--- src/rtl/classify_pkg.sv ---
`default_nettype none
// ============================================================================
// Module      : classify_pkg
// Description : Shared types and constants for the classify_sched argmax
//               scheduler: FSM state enum, default score width / class count,
//               index-width derivation and the Index reset constant.
// Revision    : 1.0 - initial release
// ============================================================================
package classify_pkg;

  localparam int DEFAULT_NUM_SIZE  = 26;
  localparam int DEFAULT_NUM_CLASS = 10;

  // Index width for a given class count; never narrower than one bit.
  function automatic int idx_width(input int num_class);
    return (num_class > 2) ? $clog2(num_class) : 1;
  endfunction

  localparam int DEFAULT_IDX_W = idx_width(DEFAULT_NUM_CLASS);

  // Reset value of Index: all ones, which is never a legal class at the
  // default class count.
  localparam logic [DEFAULT_IDX_W-1:0] INDEX_RESET = '1;

  typedef enum logic [0:0] {
    COLLECT = 1'b0,
    RESULT  = 1'b1
  } state_t;

endpackage
`default_nettype wire

--- src/rtl/classify_sched_if.sv ---
`default_nettype none
// ============================================================================
// Module      : classify_sched_if
// Description : Score stream and result port of classify_sched.
//               slave  : the scheduler side
//               master : the neuron array / result consumer side
//   ScoreValid/ScoreReady/Score/ScoreLast : score beats, one per class
//   IndexValid/IndexReady/Index           : winning class handshake
//   ErrLen     : one-cycle frame-length error pulse
//   FrameCount : delivered results (wraps at 2^16)
//   MaxScore   : winning score, present only with CLASSIFY_MAXVAL_EN
// Macro       : CLASSIFY_MAXVAL_EN
// Revision    : 1.0 - initial release
// ============================================================================
interface classify_sched_if
  import classify_pkg::*;
#(
  parameter int NUM_SIZE  = DEFAULT_NUM_SIZE,
  parameter int NUM_CLASS = DEFAULT_NUM_CLASS,
  parameter int IDX_W     = idx_width(NUM_CLASS)
) ();

  logic                       ScoreValid;
  logic                       ScoreReady;
  logic signed [NUM_SIZE-1:0] Score;
  logic                       ScoreLast;
  logic                       IndexValid;
  logic                       IndexReady;
  logic [IDX_W-1:0]           Index;
  logic                       ErrLen;
  logic [15:0]                FrameCount;
`ifdef CLASSIFY_MAXVAL_EN
  logic signed [NUM_SIZE-1:0] MaxScore;
`endif

  modport slave (
    input  ScoreValid, Score, ScoreLast, IndexReady,
    output ScoreReady, IndexValid, Index, ErrLen, FrameCount
`ifdef CLASSIFY_MAXVAL_EN
    , MaxScore
`endif
  );

  modport master (
    output ScoreValid, Score, ScoreLast, IndexReady,
    input  ScoreReady, IndexValid, Index, ErrLen, FrameCount
`ifdef CLASSIFY_MAXVAL_EN
    , MaxScore
`endif
  );

endinterface
`default_nettype wire

--- src/rtl/argmax_step.sv ---
`default_nettype none
// ============================================================================
// Module      : argmax_step
// Description : Combinational compare-and-select for one argmax step. The new
//               score replaces the running maximum only when strictly greater
//               (signed), so ties keep the earlier index.
//   i_cur_max / i_cur_idx     : running maximum and its class index
//   i_new_score / i_new_idx   : incoming score and its class index
//   o_nxt_max / o_nxt_idx     : updated maximum and index
// Revision    : 1.0 - initial release
// ============================================================================
module argmax_step #(
  parameter int NUM_SIZE = 26,
  parameter int IDX_W    = 4
) (
  input  wire logic signed [NUM_SIZE-1:0] i_cur_max,
  input  wire logic        [IDX_W-1:0]    i_cur_idx,
  input  wire logic signed [NUM_SIZE-1:0] i_new_score,
  input  wire logic        [IDX_W-1:0]    i_new_idx,
  output logic signed      [NUM_SIZE-1:0] o_nxt_max,
  output logic             [IDX_W-1:0]    o_nxt_idx
);

  logic w_take;

  assign w_take    = (i_new_score > i_cur_max);
  assign o_nxt_max = w_take ? i_new_score : i_cur_max;
  assign o_nxt_idx = w_take ? i_new_idx   : i_cur_idx;

endmodule
`default_nettype wire

--- src/rtl/classify_sched.sv ---
`default_nettype none
// ============================================================================
// Module      : classify_sched
// Description : Sequential argmax scheduler. Takes NUM_CLASS signed scores per
//               frame (one per beat), tracks the running maximum and presents
//               the winning class on a valid/ready result port.
//   Clk         : rising-edge clock
//   GlobalReset : asynchronous active-low reset
//   Flush       : synchronous abort of the current frame / pending result
//   bus         : classify_sched_if.slave (score stream, result, status)
// Macro       : CLASSIFY_MAXVAL_EN adds the registered MaxScore output
// Revision    : 1.0 - initial release
// ============================================================================
module classify_sched
  import classify_pkg::*;
#(
  parameter int NUM_SIZE  = DEFAULT_NUM_SIZE,
  parameter int NUM_CLASS = DEFAULT_NUM_CLASS
) (
  input  wire logic        Clk,
  input  wire logic        GlobalReset,
  input  wire logic        Flush,
  classify_sched_if.slave  bus
);

  localparam int               IDX_W       = idx_width(NUM_CLASS);
  localparam logic [IDX_W-1:0] c_idx_reset = '1;
  localparam logic [IDX_W-1:0] c_last_beat = IDX_W'(NUM_CLASS - 1);

  state_t                     r_state,        w_state_nxt;
  logic        [IDX_W-1:0]    r_cnt,          w_cnt_nxt;
  logic signed [NUM_SIZE-1:0] r_max,          w_max_nxt;
  logic        [IDX_W-1:0]    r_idx,          w_idx_nxt;
  logic                       r_score_ready,  w_score_ready_nxt;
  logic                       r_index_valid,  w_index_valid_nxt;
  logic        [IDX_W-1:0]    r_index,        w_index_nxt;
  logic                       r_err_len,      w_err_len_nxt;
  logic        [15:0]         r_frame_count,  w_frame_count_nxt;
`ifdef CLASSIFY_MAXVAL_EN
  logic signed [NUM_SIZE-1:0] r_max_score,    w_max_score_nxt;
`endif

  logic                       w_beat;
  logic signed [NUM_SIZE-1:0] w_step_max;
  logic        [IDX_W-1:0]    w_step_idx;
  logic signed [NUM_SIZE-1:0] w_sel_max;
  logic        [IDX_W-1:0]    w_sel_idx;

  assign w_beat = bus.ScoreValid & r_score_ready;

  argmax_step #(
    .NUM_SIZE (NUM_SIZE),
    .IDX_W    (IDX_W)
  ) u_argmax_step (
    .i_cur_max   (r_max),
    .i_cur_idx   (r_idx),
    .i_new_score (bus.Score),
    .i_new_idx   (r_cnt),
    .o_nxt_max   (w_step_max),
    .o_nxt_idx   (w_step_idx)
  );

  // Beat 0 seeds the running max unconditionally; whatever the previous
  // frame left in r_max/r_idx must not take part in the compare.
  assign w_sel_max = (r_cnt == '0) ? bus.Score : w_step_max;
  assign w_sel_idx = (r_cnt == '0) ? '0        : w_step_idx;

  always_comb begin
    w_state_nxt       = r_state;
    w_cnt_nxt         = r_cnt;
    w_max_nxt         = r_max;
    w_idx_nxt         = r_idx;
    w_index_valid_nxt = r_index_valid;
    w_index_nxt       = r_index;
    w_err_len_nxt     = 1'b0;
    w_frame_count_nxt = r_frame_count;
`ifdef CLASSIFY_MAXVAL_EN
    w_max_score_nxt   = r_max_score;
`endif

    if (Flush) begin
      // Abort wins over any beat or result handshake in the same cycle.
      w_state_nxt       = COLLECT;
      w_cnt_nxt         = '0;
      w_index_valid_nxt = 1'b0;
    end else begin
      case (r_state)
        COLLECT: begin
          if (w_beat) begin
            w_max_nxt = w_sel_max;
            w_idx_nxt = w_sel_idx;
            if (r_cnt == c_last_beat) begin
              // Full frame: the result is delivered even if ScoreLast is
              // missing; the length error is flagged alongside it.
              w_state_nxt       = RESULT;
              w_cnt_nxt         = '0;
              w_index_valid_nxt = 1'b1;
              w_index_nxt       = w_sel_idx;
              w_err_len_nxt     = ~bus.ScoreLast;
`ifdef CLASSIFY_MAXVAL_EN
              w_max_score_nxt   = w_sel_max;
`endif
            end else if (bus.ScoreLast) begin
              // Short frame: drop it and start over.
              w_cnt_nxt     = '0;
              w_err_len_nxt = 1'b1;
            end else begin
              w_cnt_nxt = r_cnt + IDX_W'(1);
            end
          end
        end
        RESULT: begin
          if (bus.IndexReady) begin
            w_state_nxt       = COLLECT;
            w_index_valid_nxt = 1'b0;
            w_frame_count_nxt = r_frame_count + 16'd1;
          end
        end
        default: begin
          w_state_nxt = COLLECT;
          w_cnt_nxt   = '0;
        end
      endcase
    end

    w_score_ready_nxt = (w_state_nxt == COLLECT);
  end

  always_ff @(posedge Clk or negedge GlobalReset) begin
    if (!GlobalReset) begin
      r_state       <= COLLECT;
      r_cnt         <= '0;
      r_max         <= '0;
      r_idx         <= '0;
      r_score_ready <= 1'b0;
      r_index_valid <= 1'b0;
      r_index       <= c_idx_reset;
      r_err_len     <= 1'b0;
      r_frame_count <= '0;
`ifdef CLASSIFY_MAXVAL_EN
      r_max_score   <= '0;
`endif
    end else begin
      r_state       <= w_state_nxt;
      r_cnt         <= w_cnt_nxt;
      r_max         <= w_max_nxt;
      r_idx         <= w_idx_nxt;
      r_score_ready <= w_score_ready_nxt;
      r_index_valid <= w_index_valid_nxt;
      r_index       <= w_index_nxt;
      r_err_len     <= w_err_len_nxt;
      r_frame_count <= w_frame_count_nxt;
`ifdef CLASSIFY_MAXVAL_EN
      r_max_score   <= w_max_score_nxt;
`endif
    end
  end

  assign bus.ScoreReady = r_score_ready;
  assign bus.IndexValid = r_index_valid;
  assign bus.Index      = r_index;
  assign bus.ErrLen     = r_err_len;
  assign bus.FrameCount = r_frame_count;
`ifdef CLASSIFY_MAXVAL_EN
  assign bus.MaxScore   = r_max_score;
`endif

endmodule
`default_nettype wire

--- src/flat_wrapper.sv ---
// flat-port wrapper written by rule: the top's interface ports become plain ports
module classify_sched_flat import classify_pkg::*;
#(
  parameter int NUM_SIZE  = DEFAULT_NUM_SIZE,
  parameter int NUM_CLASS = DEFAULT_NUM_CLASS
)
  (Clk, GlobalReset, Flush, bus_ScoreValid, bus_Score, bus_ScoreLast, bus_IndexReady, bus_ScoreReady, bus_IndexValid, bus_Index, bus_ErrLen, bus_FrameCount);
  classify_sched_if #(.NUM_SIZE(NUM_SIZE), .NUM_CLASS(NUM_CLASS)) bus_i ();
  input  wire logic Clk;
  input  wire logic GlobalReset;
  input  wire logic Flush;
  input wire logic [$bits(bus_i.ScoreValid)-1:0] bus_ScoreValid;
  input wire logic [$bits(bus_i.Score)-1:0] bus_Score;
  input wire logic [$bits(bus_i.ScoreLast)-1:0] bus_ScoreLast;
  input wire logic [$bits(bus_i.IndexReady)-1:0] bus_IndexReady;
  output wire logic [$bits(bus_i.ScoreReady)-1:0] bus_ScoreReady;
  output wire logic [$bits(bus_i.IndexValid)-1:0] bus_IndexValid;
  output wire logic [$bits(bus_i.Index)-1:0] bus_Index;
  output wire logic [$bits(bus_i.ErrLen)-1:0] bus_ErrLen;
  output wire logic [$bits(bus_i.FrameCount)-1:0] bus_FrameCount;
  assign bus_i.ScoreValid = bus_ScoreValid;
  assign bus_i.Score = bus_Score;
  assign bus_i.ScoreLast = bus_ScoreLast;
  assign bus_i.IndexReady = bus_IndexReady;
  assign bus_ScoreReady = bus_i.ScoreReady;
  assign bus_IndexValid = bus_i.IndexValid;
  assign bus_Index = bus_i.Index;
  assign bus_ErrLen = bus_i.ErrLen;
  assign bus_FrameCount = bus_i.FrameCount;
  classify_sched #(.NUM_SIZE(NUM_SIZE), .NUM_CLASS(NUM_CLASS)) u_core (.Clk(Clk), .GlobalReset(GlobalReset), .Flush(Flush), .bus(bus_i));
endmodule
--- config.mk ---
export PLATFORM = ihp-sg13g2
export DESIGN_NAME = classify_sched_flat
export DESIGN_NICKNAME = d
export VERILOG_FILES = /design/src/rtl/classify_pkg.sv /design/src/rtl/classify_sched_if.sv /design/src/rtl/argmax_step.sv /design/src/rtl/classify_sched.sv /design/src/flat_wrapper.sv
export SDC_FILE = /design/constraint.sdc
export NUM_CORES = 1
export LEC_CHECK = 0
export CAP_MARGIN = 40
export CORE_UTILIZATION = 65
export DETAILED_ROUTE_END_ITERATION = 6
export DONT_BUFFER_PORTS = 1
export HOLD_SLACK_MARGIN = 0.15
export PLACE_DENSITY = 0.89
export SLEW_MARGIN = 20
export SYNTH_ARGS = -nofsm -noshare
export SYNTH_HDL_FRONTEND = slang
export SYNTH_SLANG_ARGS = --single-unit
--- constraint.sdc ---
create_clock -name Clk -period 4.2 [get_ports Clk]
set_clock_uncertainty 0.15 [all_clocks]
set_input_delay 0.21 -clock Clk [delete_from_list [all_inputs] [get_ports Clk]]
set_output_delay 0.21 -clock Clk [all_outputs]
set_load 0.03 [all_outputs]
# Word level (Yosys, flattened, before mapping)
# Cells that the tools add are included.
[totals]
out_inout_bits = 23
inputBits = 32
elab_cells = 55
regBits = 58
[classes]
n_reduce_logical = 9
muxes = 24
eq_ne = 5
n_bitwise = 5
order_cmp = 1
addsub = 2
[ops]
columns = ["cell", "count"]
rows = [
  ["$mux W26", 2],
  ["$mux W4", 7],
  ["$gt A26 B26 Y1", 1],
  ["$add A16 B1 Y16 const B", 1],
  ["$mux W1", 13],
  ["$reduce_and A3 Y1", 3],
  ["$reduce_and A4 Y1", 2],
  ["$ne A3 B2 Y1 const B", 2],
  ["$add A4 B1 Y4 const B", 1],
  ["$eq A4 B4 Y1 const B", 1],
  ["$logic_not A4 Y1", 1],
  ["$not A1 Y1", 4],
  ["$pmux W1 S2", 2],
  ["$reduce_bool A2 Y1", 2],
  ["$ne A3 B3 Y1 const B", 1],
  ["$ne A2 B2 Y1 const B", 1],
  ["$reduce_and A2 Y1", 1],
  ["$and A1 B1 Y1", 1],
]

# Depth between registers and ports, before layout
# Gate-level depths: netlist (run 1).
[depth]
ltp_word = 6
ltp_mapped = 9
ltp_nobuf = 7

# Cells and area by module
# A second synthesis (run 1) with hierarchy kept.
[hier_totals]
cells_unflattened = 628
area_unflattened_um2 = 8278.0
[modules_own_cells]
columns = ["module", "seq_area_each_um2", "area_each_um2", "n_inst", "cells_per_inst"]
rows = [
  ["classify_sched", 2841.4, 4871.7, 1, 276],
  ["argmax_step", 0.0, 3406.3, 1, 352],
]

# Least setup slack after synthesis (run 1)
# OpenSTA, ideal clock, no wires.
[synth_path]
path_kind = "input port to flip-flop"
from = "in bus_Score[12]"
to = "reg u_core.r_max[24]"
t_arrival_ns = 1.351
path_slack_ns = 2.578
t_required_ns = 3.928
path_stages = 9
path_cell_list = "xor2_1 > nor4_2 > nand4_1 > nor3_2 > a21oi_1 > a221oi_1 > buf_8 > buf_16 > mux2_1"
[synth_between]
elab_chain_len = 3
[synth_lines]
columns = ["item", "line", "source"]
rows = [
  ["start: declaration", "flat_wrapper.sv:13", "input wire logic [$bits(bus_i.Score)-1:0] bus_Score;"],
  ["$gt A26 B26 Y1", "argmax_step.sv:26", "assign w_take = (i_new_score > i_cur_max);"],
  ["$reduce_bool A2 Y1 (no source line)", "n/a", ""],
  ["$reduce_and A4 Y1 (no source line)", "n/a", ""],
  ["end signal: assignment", "classify_sched.sv:146", "r_max <= w_max_nxt;"],
  ["end: declaration", "classify_sched.sv:32", "logic signed [NUM_SIZE-1:0] r_max, w_max_nxt;"],
]
# Every way passes these cells.
# A chain may end at the register's enable or synchronous reset.

# Worst setup path in the final report (run 1)
[layout_path]
from = "reg u_core.r_max[20]"
to = "reg u_core.r_max[9]"
[layout_between]
elab_chain_len = 3
[layout_lines]
columns = ["item", "line"]
rows = [
  ["$gt A26 B26 Y1", "argmax_step.sv:26"],
  ["$reduce_bool A2 Y1 (no source line)", "n/a"],
  ["$reduce_and A4 Y1 (no source line)", "n/a"],
]
# Every way passes these cells.

==> impl_metrics.tcl, run 1 <==
set metrics [dict create \
    status "complete, but fails checks" \
    violations "max-fanout violations" \
    hold_class "flop to flop" \
    fmax_mhz 404 \
    slew_viol_final 0 \
    dieArea_um2 16700 \
    layout_common_cells "58 x dfrbpq_1, 34 x dlygate4sd3_1, 31 x inv_1" \
    pwr-share-seq_pct 57.1 \
    layout_commonest_cell "dfrbpq_1" \
    yosysWarnings 1 \
    intPower_uw 1200 \
    hp-start "u_core.r_idx[3]" \
    drt_iter0_drc 165 \
    hpwl_um 7310 \
    switching_share_pct 18.7 \
    cts.clk_slew.worst_paths_ps 30 \
    cp-end-kind "flop" \
    timing.rr.start "u_core.r_max[20]" \
    rows 24 \
    p_sw_uw 276 \
    cts_sinks 58 \
    grt_pass1_wl_um 17300 \
    grt_start_max_net_pins 59 \
    crit_path_max_incr_delay_ps 410 \
    cts-resized-gates 0 \
    regArea_um2 2840 \
    cts_buffer_depth 2 \
    p_clk_share_pct 30.6 \
    finalHoldViolCount 0 \
    cts_buffers 17 \
    cp.required_ps 4260 \
    maxSlewHeadroom_pct 82.4 \
    nWellTaps 0 \
    power_leakage_uw 0.171 \
    fin_nets 420 \
    critPathLaunchType "flop" \
    track_usage_pct 9.51 \
    pwr-share-comb_pct 12.3 \
    io_pins 55 \
    yosysSeqAreaShare_pct 49.2 \
    p_total_uw 1470 \
    worstMarginPinSlew_ps 442 \
    drive_gt1_share_pct 6.12 \
    syn_inst 324 \
    drv_fanout 1 \
    cp_cell_sequence "xor2_1 -> nor4_1 -> nor4_1 -> or4_1 -> a221oi_1 -> buf_1 -> buf_1 -> mux2_1" \
    wl_um 11200 \
    fillerInstances 293 \
    criticalPathCategory "flop to flop" \
    initial_core_util_pct 67.9 \
    ys_dominant_reg_cell "dfrbpq_1" \
    irDropWorstVdd_v 0.00107 \
    netlist_area_um2 5770 \
    fin_crit_sh_pct 58.9 \
    startpoint "u_core.r_max[20]" \
    cts_tree "done" \
    area_growth_syn_to_layout_pct 16.5 \
    die_h_um 129 \
    power.density_nw_per_um2 219 \
    yosysUniqueCellTypes 34 \
    ys_ff_latch 58 \
    avgRoutedWirePerCell_um 28.5 \
    via_count 2625 \
    grt.overflow.total 0 \
    grt_setup_unrepaired "no" \
    ctsHtreeMaxLevel 4 \
    cts-root-buf "buf_4" \
    r2r_slack_ps 1730 \
    avgViaCountPerCell 6.70 \
    synthesis.nets 356 \
    diodes 0 \
    place_congestion 0.500 \
    grt_pass1_vias 2570 \
    cpMaxStageDelayCell "a221oi_1" \
    fin_crit_ps 2470 \
    crit_arrival_ps 2530 \
    ant_nets 0 \
    final.setup.tns_ps 0 \
    port_buffers 0 \
    clock_latency_ps 330 \
    die_w_um 129 \
    dr.pass1.iters 4 \
    core_um2 8490 \
    antenna_found_initial 0 \
    multi_input_comb_area_um2 2610 \
    drv_cap 0 \
    syn_avg_cell_area_um2 17.8 \
    post-route-drc-count 0 \
    crit_fanout 8 \
    setup-violations-final 0 \
]
## per-stage QoR
step           instance area [um^2]  setup slack [ps]  util [%]  std cells  hold WS (ps)
5_1_grt                        6720              1580      79.2        392           185
6_report                       6720              1730      79.2        392           166
4_1_cts                        6650              1760      78.3        382           161
3_5_place_dp                   5670              1830      66.8        325           122
3_3_place_gp                   5670              1900      66.8        325           122
2_1_floorplan                  5770              2580         -        324           113
## cell type report
type	count	share of cell area, %
multi-input cells	230	38.8
flip-flops and latches	58	42.3
clock inverters	6	0.486
repair buffers	56	10.6
inverters	25	2.02
clock buffers	17	5.83
## power by group through the flow
stage / registers (uW) / logic [uW] / clock network, uW
after global routing: 847 / 198 / 482
after global placement: 843 / 140 / 0
after detailed placement: 847 / 144 / 0
after floorplan: 837 / 131 / 0
final: 842 / 182 / 451
after CTS: 843 / 175 / 454
## worst paths after layout
check                                       endpoint  cells after the start
max                                  u_core.r_max[9]                      8
max reg2reg                          u_core.r_max[9]                      8
min reg2reg                          u_core.r_idx[3]                      2
max in group asynchronous  u_core.bus.FrameCount[12]                      4
min in group asynchronous   u_core.bus.FrameCount[9]                      2
min                                  u_core.r_idx[3]                      2
## worst max-delay path, delay by kind of cell (launching register included)
kind                   cells  cell delay [ps]
AND/OR/NAND/NOR            3              700
buffers and inverters      2              560
AO/OA/AOI/OAI              1              410
multiplexers               1              220
flip-flops                 1              200
XOR/XNOR                   1              130
## cells by family after synthesis
| group | Yosys count | share of synthesized area [%] |
|---|---|---|
| AO/OA/AOI/OAI | 44 | 7.86 |
| multiplexers | 26 | 8.18 |
| flip-flops | 58 | 49.2 |
| XOR/XNOR | 32 | 8.05 |
| AND/OR/NAND/NOR | 128 | 21.1 |
| buffers and inverters | 36 | 5.57 |
## registers in the layout, summed over array words and instances, names as in the netlist
signal	count
u_core.r_idx	4
u_core.r_cnt	4
u_core.bus.ErrLen	1
u_core.bus.FrameCount	16
u_core.bus.ScoreReady	1
u_core.r_state	1
u_core.bus.IndexValid	1
u_core.bus.Index	4
u_core.r_max	26
## per-layer routing
| layer | wire length, um | vias up | global-route usage (%) |
|---|---|---|---|
| Metal4 | 650 | 0 | 0.345 |
| Metal5 | 0 | - | 0 |
| Metal2 | 6110 | 1200 | 26.4 |
| Metal3 | 4400 | 126 | 13.0 |
| Metal1 | - | 1299 | - |
## cell usage after synthesis (all sizes together) (11+ instances only)
cell type | count | area (um^2)
nor4 | 11 | 131
dfrbpq | 58 | 2840
xor2 | 17 | 247
nand2b | 15 | 136
a21oi | 13 | 118
nor2 | 19 | 142
buf | 11 | 185
nor2b | 22 | 203
mux2 | 26 | 472
inv | 25 | 136
o21ai | 18 | 163
nand2 | 14 | 102
nor3 | 11 | 114
xnor2 | 15 | 218
## timing repair
item,in CTS,in global routing
setup endpoints to repair,0,0
endpoints found under the hold margin,108,0
hold buffers,34,0
setup buffers,0,0
Power figures use the tool's default switching activity.
==> run 2, diff against run 1 <==
--- a/config.mk
+++ b/config.mk
@@ -5,12 +5,13 @@
 export SDC_FILE = /design/constraint.sdc
 export NUM_CORES = 1
 export LEC_CHECK = 0
+export ABC_AREA = 1
 export CAP_MARGIN = 40
-export CORE_UTILIZATION = 65
+export CORE_UTILIZATION = 62
 export DETAILED_ROUTE_END_ITERATION = 6
 export DONT_BUFFER_PORTS = 1
 export HOLD_SLACK_MARGIN = 0.15
-export PLACE_DENSITY = 0.89
+export PLACE_DENSITY = 0.85
 export SLEW_MARGIN = 20
 export SYNTH_ARGS = -nofsm -noshare
 export SYNTH_HDL_FRONTEND = slang
==> constraint.sdc (replaced) <==
create_clock -name Clk -period 2.4 [get_ports Clk]
set_clock_uncertainty 0.15 [all_clocks]
set_input_delay 0.12 -clock Clk [delete_from_list [all_inputs] [get_ports Clk]]
set_output_delay 0.12 -clock Clk [all_outputs]
set_load 0.03 [all_outputs]
==> run 2 against run 1 <==
  * The run still ends with max-fanout violations unresolved
  * Design area increased by 4.3%
  * Critical path depth rose by 17
  * Die area decreased by 0.29%
  * Clock power increased by 76%
  * Sequential share of layout area is 1.7 points lower
  * Hold slack worse by 10 ps
  * Flip-flop and latch count did not move
  * Critical path type unchanged
==> impl_metrics.tcl, run 2 <==
set metrics [dict create \
    cts_buffer_depth 2 \
    drv_fanout 1 \
    finalHoldViolCount 0 \
    slew_viol_final 0 \
    worstMarginPinSlew_ps 304 \
    hold_class "flop to flop" \
    via_count 2873 \
    irDropWorstVdd_v 0.00356 \
    violations "max-fanout violations" \
    fin_crit_ps 2310 \
    cts.clk_slew.worst_paths_ps 30 \
    synth_top_area_cell "dfrbpq_1" \
    critPathLaunchType "flop" \
    yosysSeqAreaShare_pct 51.8 \
    hold_depth 2 \
    drt_iter0_drc 260 \
    yosysUniqueCellTypes 24 \
    dpl_cell_area_um2 5460 \
    cts_tree "done" \
    avgViaCountPerCell 6.06 \
    cp-end-kind "flop" \
    ctsHtreeMaxLevel 4 \
    drv_cap 0 \
    design_area_um2 7020 \
    holdWs_ps 155 \
    grt_start_max_net_pins 59 \
    largest_reg_flops 26 \
    criticalPathCategory "flop to flop" \
    crit_fanout 8 \
    initial_core_util_pct 64.6 \
    cts-root-buf "buf_4" \
    utilization_pct 82.6 \
    dieArea_um2 16600 \
    hpwl_um 6380 \
    synth_top_area_share_pct 51.8 \
    netlist_area_um2 5480 \
    port_buffers 0 \
    synth_area_leaders "dfrbpq_1 52%, nand2_1 11%, inv_1 5.1%" \
    fin_nets 502 \
    place_congestion 0.487 \
    cp.required_ps 2460 \
    crit_arrival_ps 2370 \
    power_leakage_uw 0.154 \
    synthMostInstantiatedCell "nand2_1" \
    rows 24 \
    nWellTaps 0 \
    grt_pass1_wl_um 16500 \
    syn_avg_cell_area_um2 14.8 \
    track_usage_pct 9.17 \
    ant_nets 0 \
    status "complete, but fails checks" \
    diodes 0 \
    ys_dominant_reg_cell "dfrbpq_1" \
    r2r_cells 25 \
    synthesis.nets 403 \
    dp_slack_ps 402 \
    die_w_um 129 \
    grt.overflow.total 0 \
    dr.pass1.iters 6 \
    yosysWarnings 1 \
    drive_gt1_share_pct 9.92 \
    post-route-drc-count 0 \
    layout_common_cells "83 x nand2_1, 57 x inv_1, 57 x dlygate4sd3_1, 57 x dfrbpq_1, 34 x nor2_1" \
    maxSlewHeadroom_pct 87.9 \
    power.density_nw_per_um2 381 \
    layout_setup_ws_ps 87.1 \
    largest-register "u_core.r_max" \
    grt_pass1_vias 2610 \
    syn_inst 371 \
    clock_latency_ps 330 \
    fillerInstances 296 \
    ys_ff_latch 58 \
    area_growth_syn_to_layout_pct 28.0 \
    io_pins 55 \
    avgRoutedWirePerCell_um 24.5 \
    die_h_um 129 \
    fin_crit_sh_pct 96.4 \
    core_um2 8490 \
    layout_commonest_cell "nand2_1" \
    cts_buffers 17 \
    antenna_found_initial 0 \
    wl_um 11600 \
    setup-violations-final 0 \
    fmax_mhz 432 \
    cts_sinks 58 \
    synthTopCellsByCount "85 x nand2_1, 58 x dfrbpq_1, 51 x inv_1" \
]
-- run 2: cell types whose count changed in the layout (fill, tap and decap cells not counted), sizes merged, moves of 8 or more --
cell | before | now
nand2 | 14 | 95
inv | 31 | 59
mux2 | 26 | 0
dlygate4sd3 | 34 | 57
nor2 | 19 | 36
nor2b | 22 | 13
xor2 | 17 | 8
a221oi | 8 | 0
-- run 2: worst max-delay path, cell delays in order (launching register included) --
cell and delay, ps:
dfrbpq_1 220, inv_1 50, nand2_1 50, nand2_1 60, nor2_1 100, nand2_1 60, nand2_1 40, nand2_1 50
nand2_1 40, nand2_1 50, nand2_1 50, nand2_1 50, nand2_1 40, nand2_1 50, nand2_1 40, nand2_1 50
nand2_1 50, nand2_2 80, nand2_2 70, nand2_2 110, buf_1 100, buf_4 90, buf_2 90, nor2_1 60
dlygate4sd3_1 370, a21oi_1 30
-- run 2: path summary, 6_finish.rpt --
kind                            startpoint               end  slack [ps]
max                        u_core.r_max[3]   u_core.r_max[8]          90
min                        u_core.r_max[4]   u_core.r_max[4]         160
max reg2reg                u_core.r_max[3]   u_core.r_max[8]          90
min reg2reg                u_core.r_max[4]   u_core.r_max[4]         160
max in group asynchronous      GlobalReset   u_core.r_idx[2]        1180
min in group asynchronous      GlobalReset  u_core.r_max[23]         400
-- run 2: through the flow --
step,instances,TNS [ps],power (uW)
2_1_floorplan,371,0,1700
3_3_place_gp,373,0,1740
3_5_place_dp,373,0,1750
4_1_cts,454,0,2620
5_1_grt,474,-324,2770
6_report,474,0,2670
-- run 2: per-layer routing --
| metal | track usage [%] | part of all wire, % | wire, um | vias to the layer above |
|---|---|---|---|---|
| Metal1 | - | - | - | 1421 |
| Metal2 | 24.4 | 52 | 6090 | 1300 |
| Metal3 | 13.2 | 38 | 4480 | 149 |
| Metal4 | 0.460 | 8.9 | 1030 | 3 |
| Metal5 | 0 | 0.19 | 22 | - |
-- run 2: power breakdown --
group / internal, uW / switching [uW] / total (uW)
Clock: 508 / 288 / 796
Sequential: 1440 / 48.1 / 1490
Combinational: 184 / 205 / 389
Total: 2130 / 541 / 2670
-- run 2: cells by family after synthesis --
| kind of cell | share of synthesized area (%) |
|---|---|
| simple gates | 28.0 |
| buf+inv | 6.92 |
| flops | 51.8 |
| compound gates | 8.47 |
| xor+xnor | 4.77 |
-- run 2: area by class of cell --
cell class / count / area (um^2) / share of cell area, %
Sequential cell: 58 / 2840 / 40.5
Multi-Input combinational cell: 254 / 2280 / 32.5
Timing Repair Buffer: 86 / 1170 / 16.7
Clock buffer: 17 / 392 / 5.59
Inverter: 53 / 292 / 4.16
Clock inverter: 6 / 32.7 / 0.465
-- run 2: timing repair --
item,in CTS,in global routing
endpoints found under the hold margin,109,0
resized for setup,0,12
setup buffers,0,11
hold buffers,58,0
endpoints found under the setup margin,0,11
==> run 3, diff against run 2 <==
--- a/config.mk
+++ b/config.mk
@@ -6,13 +6,14 @@
 export NUM_CORES = 1
 export LEC_CHECK = 0
 export ABC_AREA = 1
+export BUFFER_PORTS_ARGS = -buffer_cell sg13g2_buf_2
 export CAP_MARGIN = 40
-export CORE_UTILIZATION = 62
+export CORE_UTILIZATION = 58
 export DETAILED_ROUTE_END_ITERATION = 6
-export DONT_BUFFER_PORTS = 1
 export HOLD_SLACK_MARGIN = 0.15
-export PLACE_DENSITY = 0.85
+export PLACE_DENSITY = 0.86
 export SLEW_MARGIN = 20
 export SYNTH_ARGS = -nofsm -noshare
 export SYNTH_HDL_FRONTEND = slang
+export SYNTH_HIERARCHICAL = 1
 export SYNTH_SLANG_ARGS = --single-unit
==> run 3 against run 2 <==
  * The flow still finishes with violations (max-fanout violations)
  * Sequential power is 14% higher
  * Clock power hardly changed
  * Non-clock buffer count is 56 higher
  * Critical endpoint is now u_core/r_max[21]
  * Largest cell class is now multi-input gates
==> impl_metrics.tcl, run 3 <==
set metrics [dict create \
    cp.required_ps 2460 \
    via_count 3841 \
    diodes 0 \
    cts_sinks 58 \
    finalHoldViolCount 0 \
    ys_dominant_reg_cell "dfrbpq_1" \
    power.density_nw_per_um2 427 \
    hp-start "u_core/bus.Index[0]" \
    crit_arrival_ps 2270 \
    cts_buffer_depth 2 \
    r2r-end "u_core/r_max[21]" \
    power_leakage_uw 0.247 \
    hold_end "u_core/bus.Index[0]" \
    setup-violations-final 0 \
    drt_iter0_drc 301 \
    ant_nets 0 \
    synthTopCellsByCount "110 x nand2_1, 81 x inv_1, 58 x dfrbpq_1" \
    synth_area_leaders "dfrbpq_1 43%, nand2_1 12%, inv_1 6.6%" \
    cp-end-kind "flop" \
    fin_nets 677 \
    slew_viol_final 0 \
    grt_setup_unrepaired "no" \
    ys_ff_latch 58 \
    largest_reg_flops 26 \
    clock_latency_ps 330 \
    nWellTaps 0 \
    crit_fanout 5 \
    holdWs_ps 161 \
    cts_tree "done" \
    grt.overflow.total 0 \
    grt_pass1_vias 3788 \
    critPathLaunchType "primary input" \
    initial_core_util_pct 59.0 \
    synth_top_area_share_pct 42.5 \
    avgRoutedWirePerCell_um 21.2 \
    design_area_um2 8390 \
    fmax_mhz 452 \
    layout_commonest_cell "nand2_1" \
    yosysSeqAreaShare_pct 42.5 \
    worstMarginPinSlew_ps 266 \
    area_growth_syn_to_layout_pct 25.5 \
    dr_wl_metal4_um 845 \
    die_h_um 142 \
    ctsHtreeMaxLevel 4 \
    hold_class "flop to flop" \
    synthMostInstantiatedCell "nand2_1" \
    yosysUniqueCellTypes 30 \
    grt_start_max_net_pins 17 \
    drv_cap 0 \
    r2r_slack_ps 190 \
    criticalPathCategory "primary input to flop" \
    port_buffers 54 \
    r2r_cells 20 \
    maxSlewHeadroom_pct 89.4 \
    track_usage_pct 9.88 \
    avgViaCountPerCell 5.92 \
    dr.pass1.iters 5 \
    cts.clk_slew.worst_paths_ps 30 \
    timing.rr.start "u_core/r_max[12]" \
    cts-root-buf "buf_4" \
    synthesis.nets 536 \
    yosysWarnings 5 \
    netlist_area_um2 6680 \
    final.setup.tns_ps 0 \
    irDropWorstVdd_v 0.00563 \
    core_um2 11300 \
    wl_metal3_um 5840 \
    status "complete, but fails checks" \
    cts_buffers 17 \
    drive_gt1_share_pct 17.7 \
    io_pins 55 \
    drv_fanout 1 \
    rows 28 \
    wl_um 13800 \
    fin_crit_sh_pct 92.2 \
    antenna_found_initial 0 \
    syn_avg_cell_area_um2 13.3 \
    dieArea_um2 20300 \
    hpwl_um 10000 \
    fin_crit_ps 2210 \
    largest-register "u_core/r_max" \
    violations "max-fanout violations" \
    dpl_cell_area_um2 7200 \
    hold_depth 2 \
    layout_common_cells "110 x nand2_1, 87 x inv_1, 61 x buf_2" \
    post-route-drc-count 0 \
    synth_top_area_cell "dfrbpq_1" \
    grt_pass1_wl_um 23000 \
    metal2Wirelength_um 7090 \
    place_congestion 0.506 \
    syn_inst 504 \
    die_w_um 142 \
]
## run 3: cell count changes after synthesis, moves of 5 or more
cell / before / now
nand2_1: 85 / 110
buf_1: 0 / 12
o21ai_1: 25 / 12
a21oi_1: 20 / 44
nand2_2: 10 / 21
inv_1: 51 / 81
nor2b_2: 6 / 0
nand3_1: 9 / 43
a22oi_1: 4 / 39
nor3_1: 10 / 3
nand2b_1: 10 / 5
nor2_1: 34 / 23
## run 3: how the worst max path moves through the flow
| stage | startpoint | to | slack, ps | depth (start not counted) |
|---|---|---|---|---|
| floorplan | u_core/bus.FrameCount[1] | u_core/bus.FrameCount[14] | 780 | 9 |
| global placement | bus_Score[10] | u_core/r_max[10] | 400 | 19 |
| detailed placement | bus_Score[10] | u_core/r_max[5] | 340 | 19 |
| CTS | bus_Score[10] | u_core/r_max[21] | 30 | 21 |
| global route | u_core/r_max[12] | u_core/r_max[21] | 9 | 20 |
| finish | bus_Score[11] | u_core/r_max[21] | 190 | 21 |
## run 3: cells by family (layout without fill, tap and decap cells)
group	count (synthesis)	count (layout)	share of synthesized area, %
and+or+nand+nor	230	230	29.3
buffers and inverters	105	250	10.8
AOI/OAI and AO/OA	96	96	14.1
DFF	58	58	42.5
xor gates and xnor gates	15	15	3.26
## run 3: area by class of cell
type,instances,area [um^2]
multi-input combinational,341,3140
fill,503,2940
sequential,58,2840
timing repair buffer,142,1500
inverter,85,477
clock buffer,17,392
clock inverter,6,32.7
## run 3: timing repair
item	4_1_cts	5_1_grt
setup buffers	0	11
resized for setup	0	6
setup endpoints to repair	0	1
hold buffers	40	0
hold endpoints to repair	59	0
## run 3: per-layer routing
layer,up-vias,track usage (%),part of all wire (%)
Metal1,1965,-,-
Metal2,1726,25.8,51
Metal4,2,0.369,6.1
Metal5,-,0,0.022
Metal3,148,14.7,42
## run 3: metrics by stage
step	std cells	power (uW)	utilization [%]	setup slack (ps)
final	649	3580	74.0	187
after floorplan	504	2460	-	778
after global placement	575	2630	63.6	402
after global routing	649	3790	74.0	9.37
after detailed placement	575	2680	63.6	341
after CTS	638	3530	73.1	31.0
## run 3: worst max-delay path, stage by stage
cell           delay (ps)
dlygate4sd3_1         370
buf_2                 100
a22oi_1               130
nand4_1               140
buf_2                 110
nor2b_1                80
nand2_2                70
nand2_2                30
nand2_2                40
nand2_1                40
nand2_1                50
nand2_1                50
nand2_2                50
nand2_2                60
nand2_2                90
buf_2                 130
nand2_2                30
nand2_1                50
a21oi_1                70
a22oi_1                70
dlygate4sd3_1         400
## run 3: report_power, final
group | total [uW] | internal [uW] | switching, uW
logic | 1080 | 421 | 661
registers | 1700 | 1560 | 140
clock network | 799 | 508 | 291
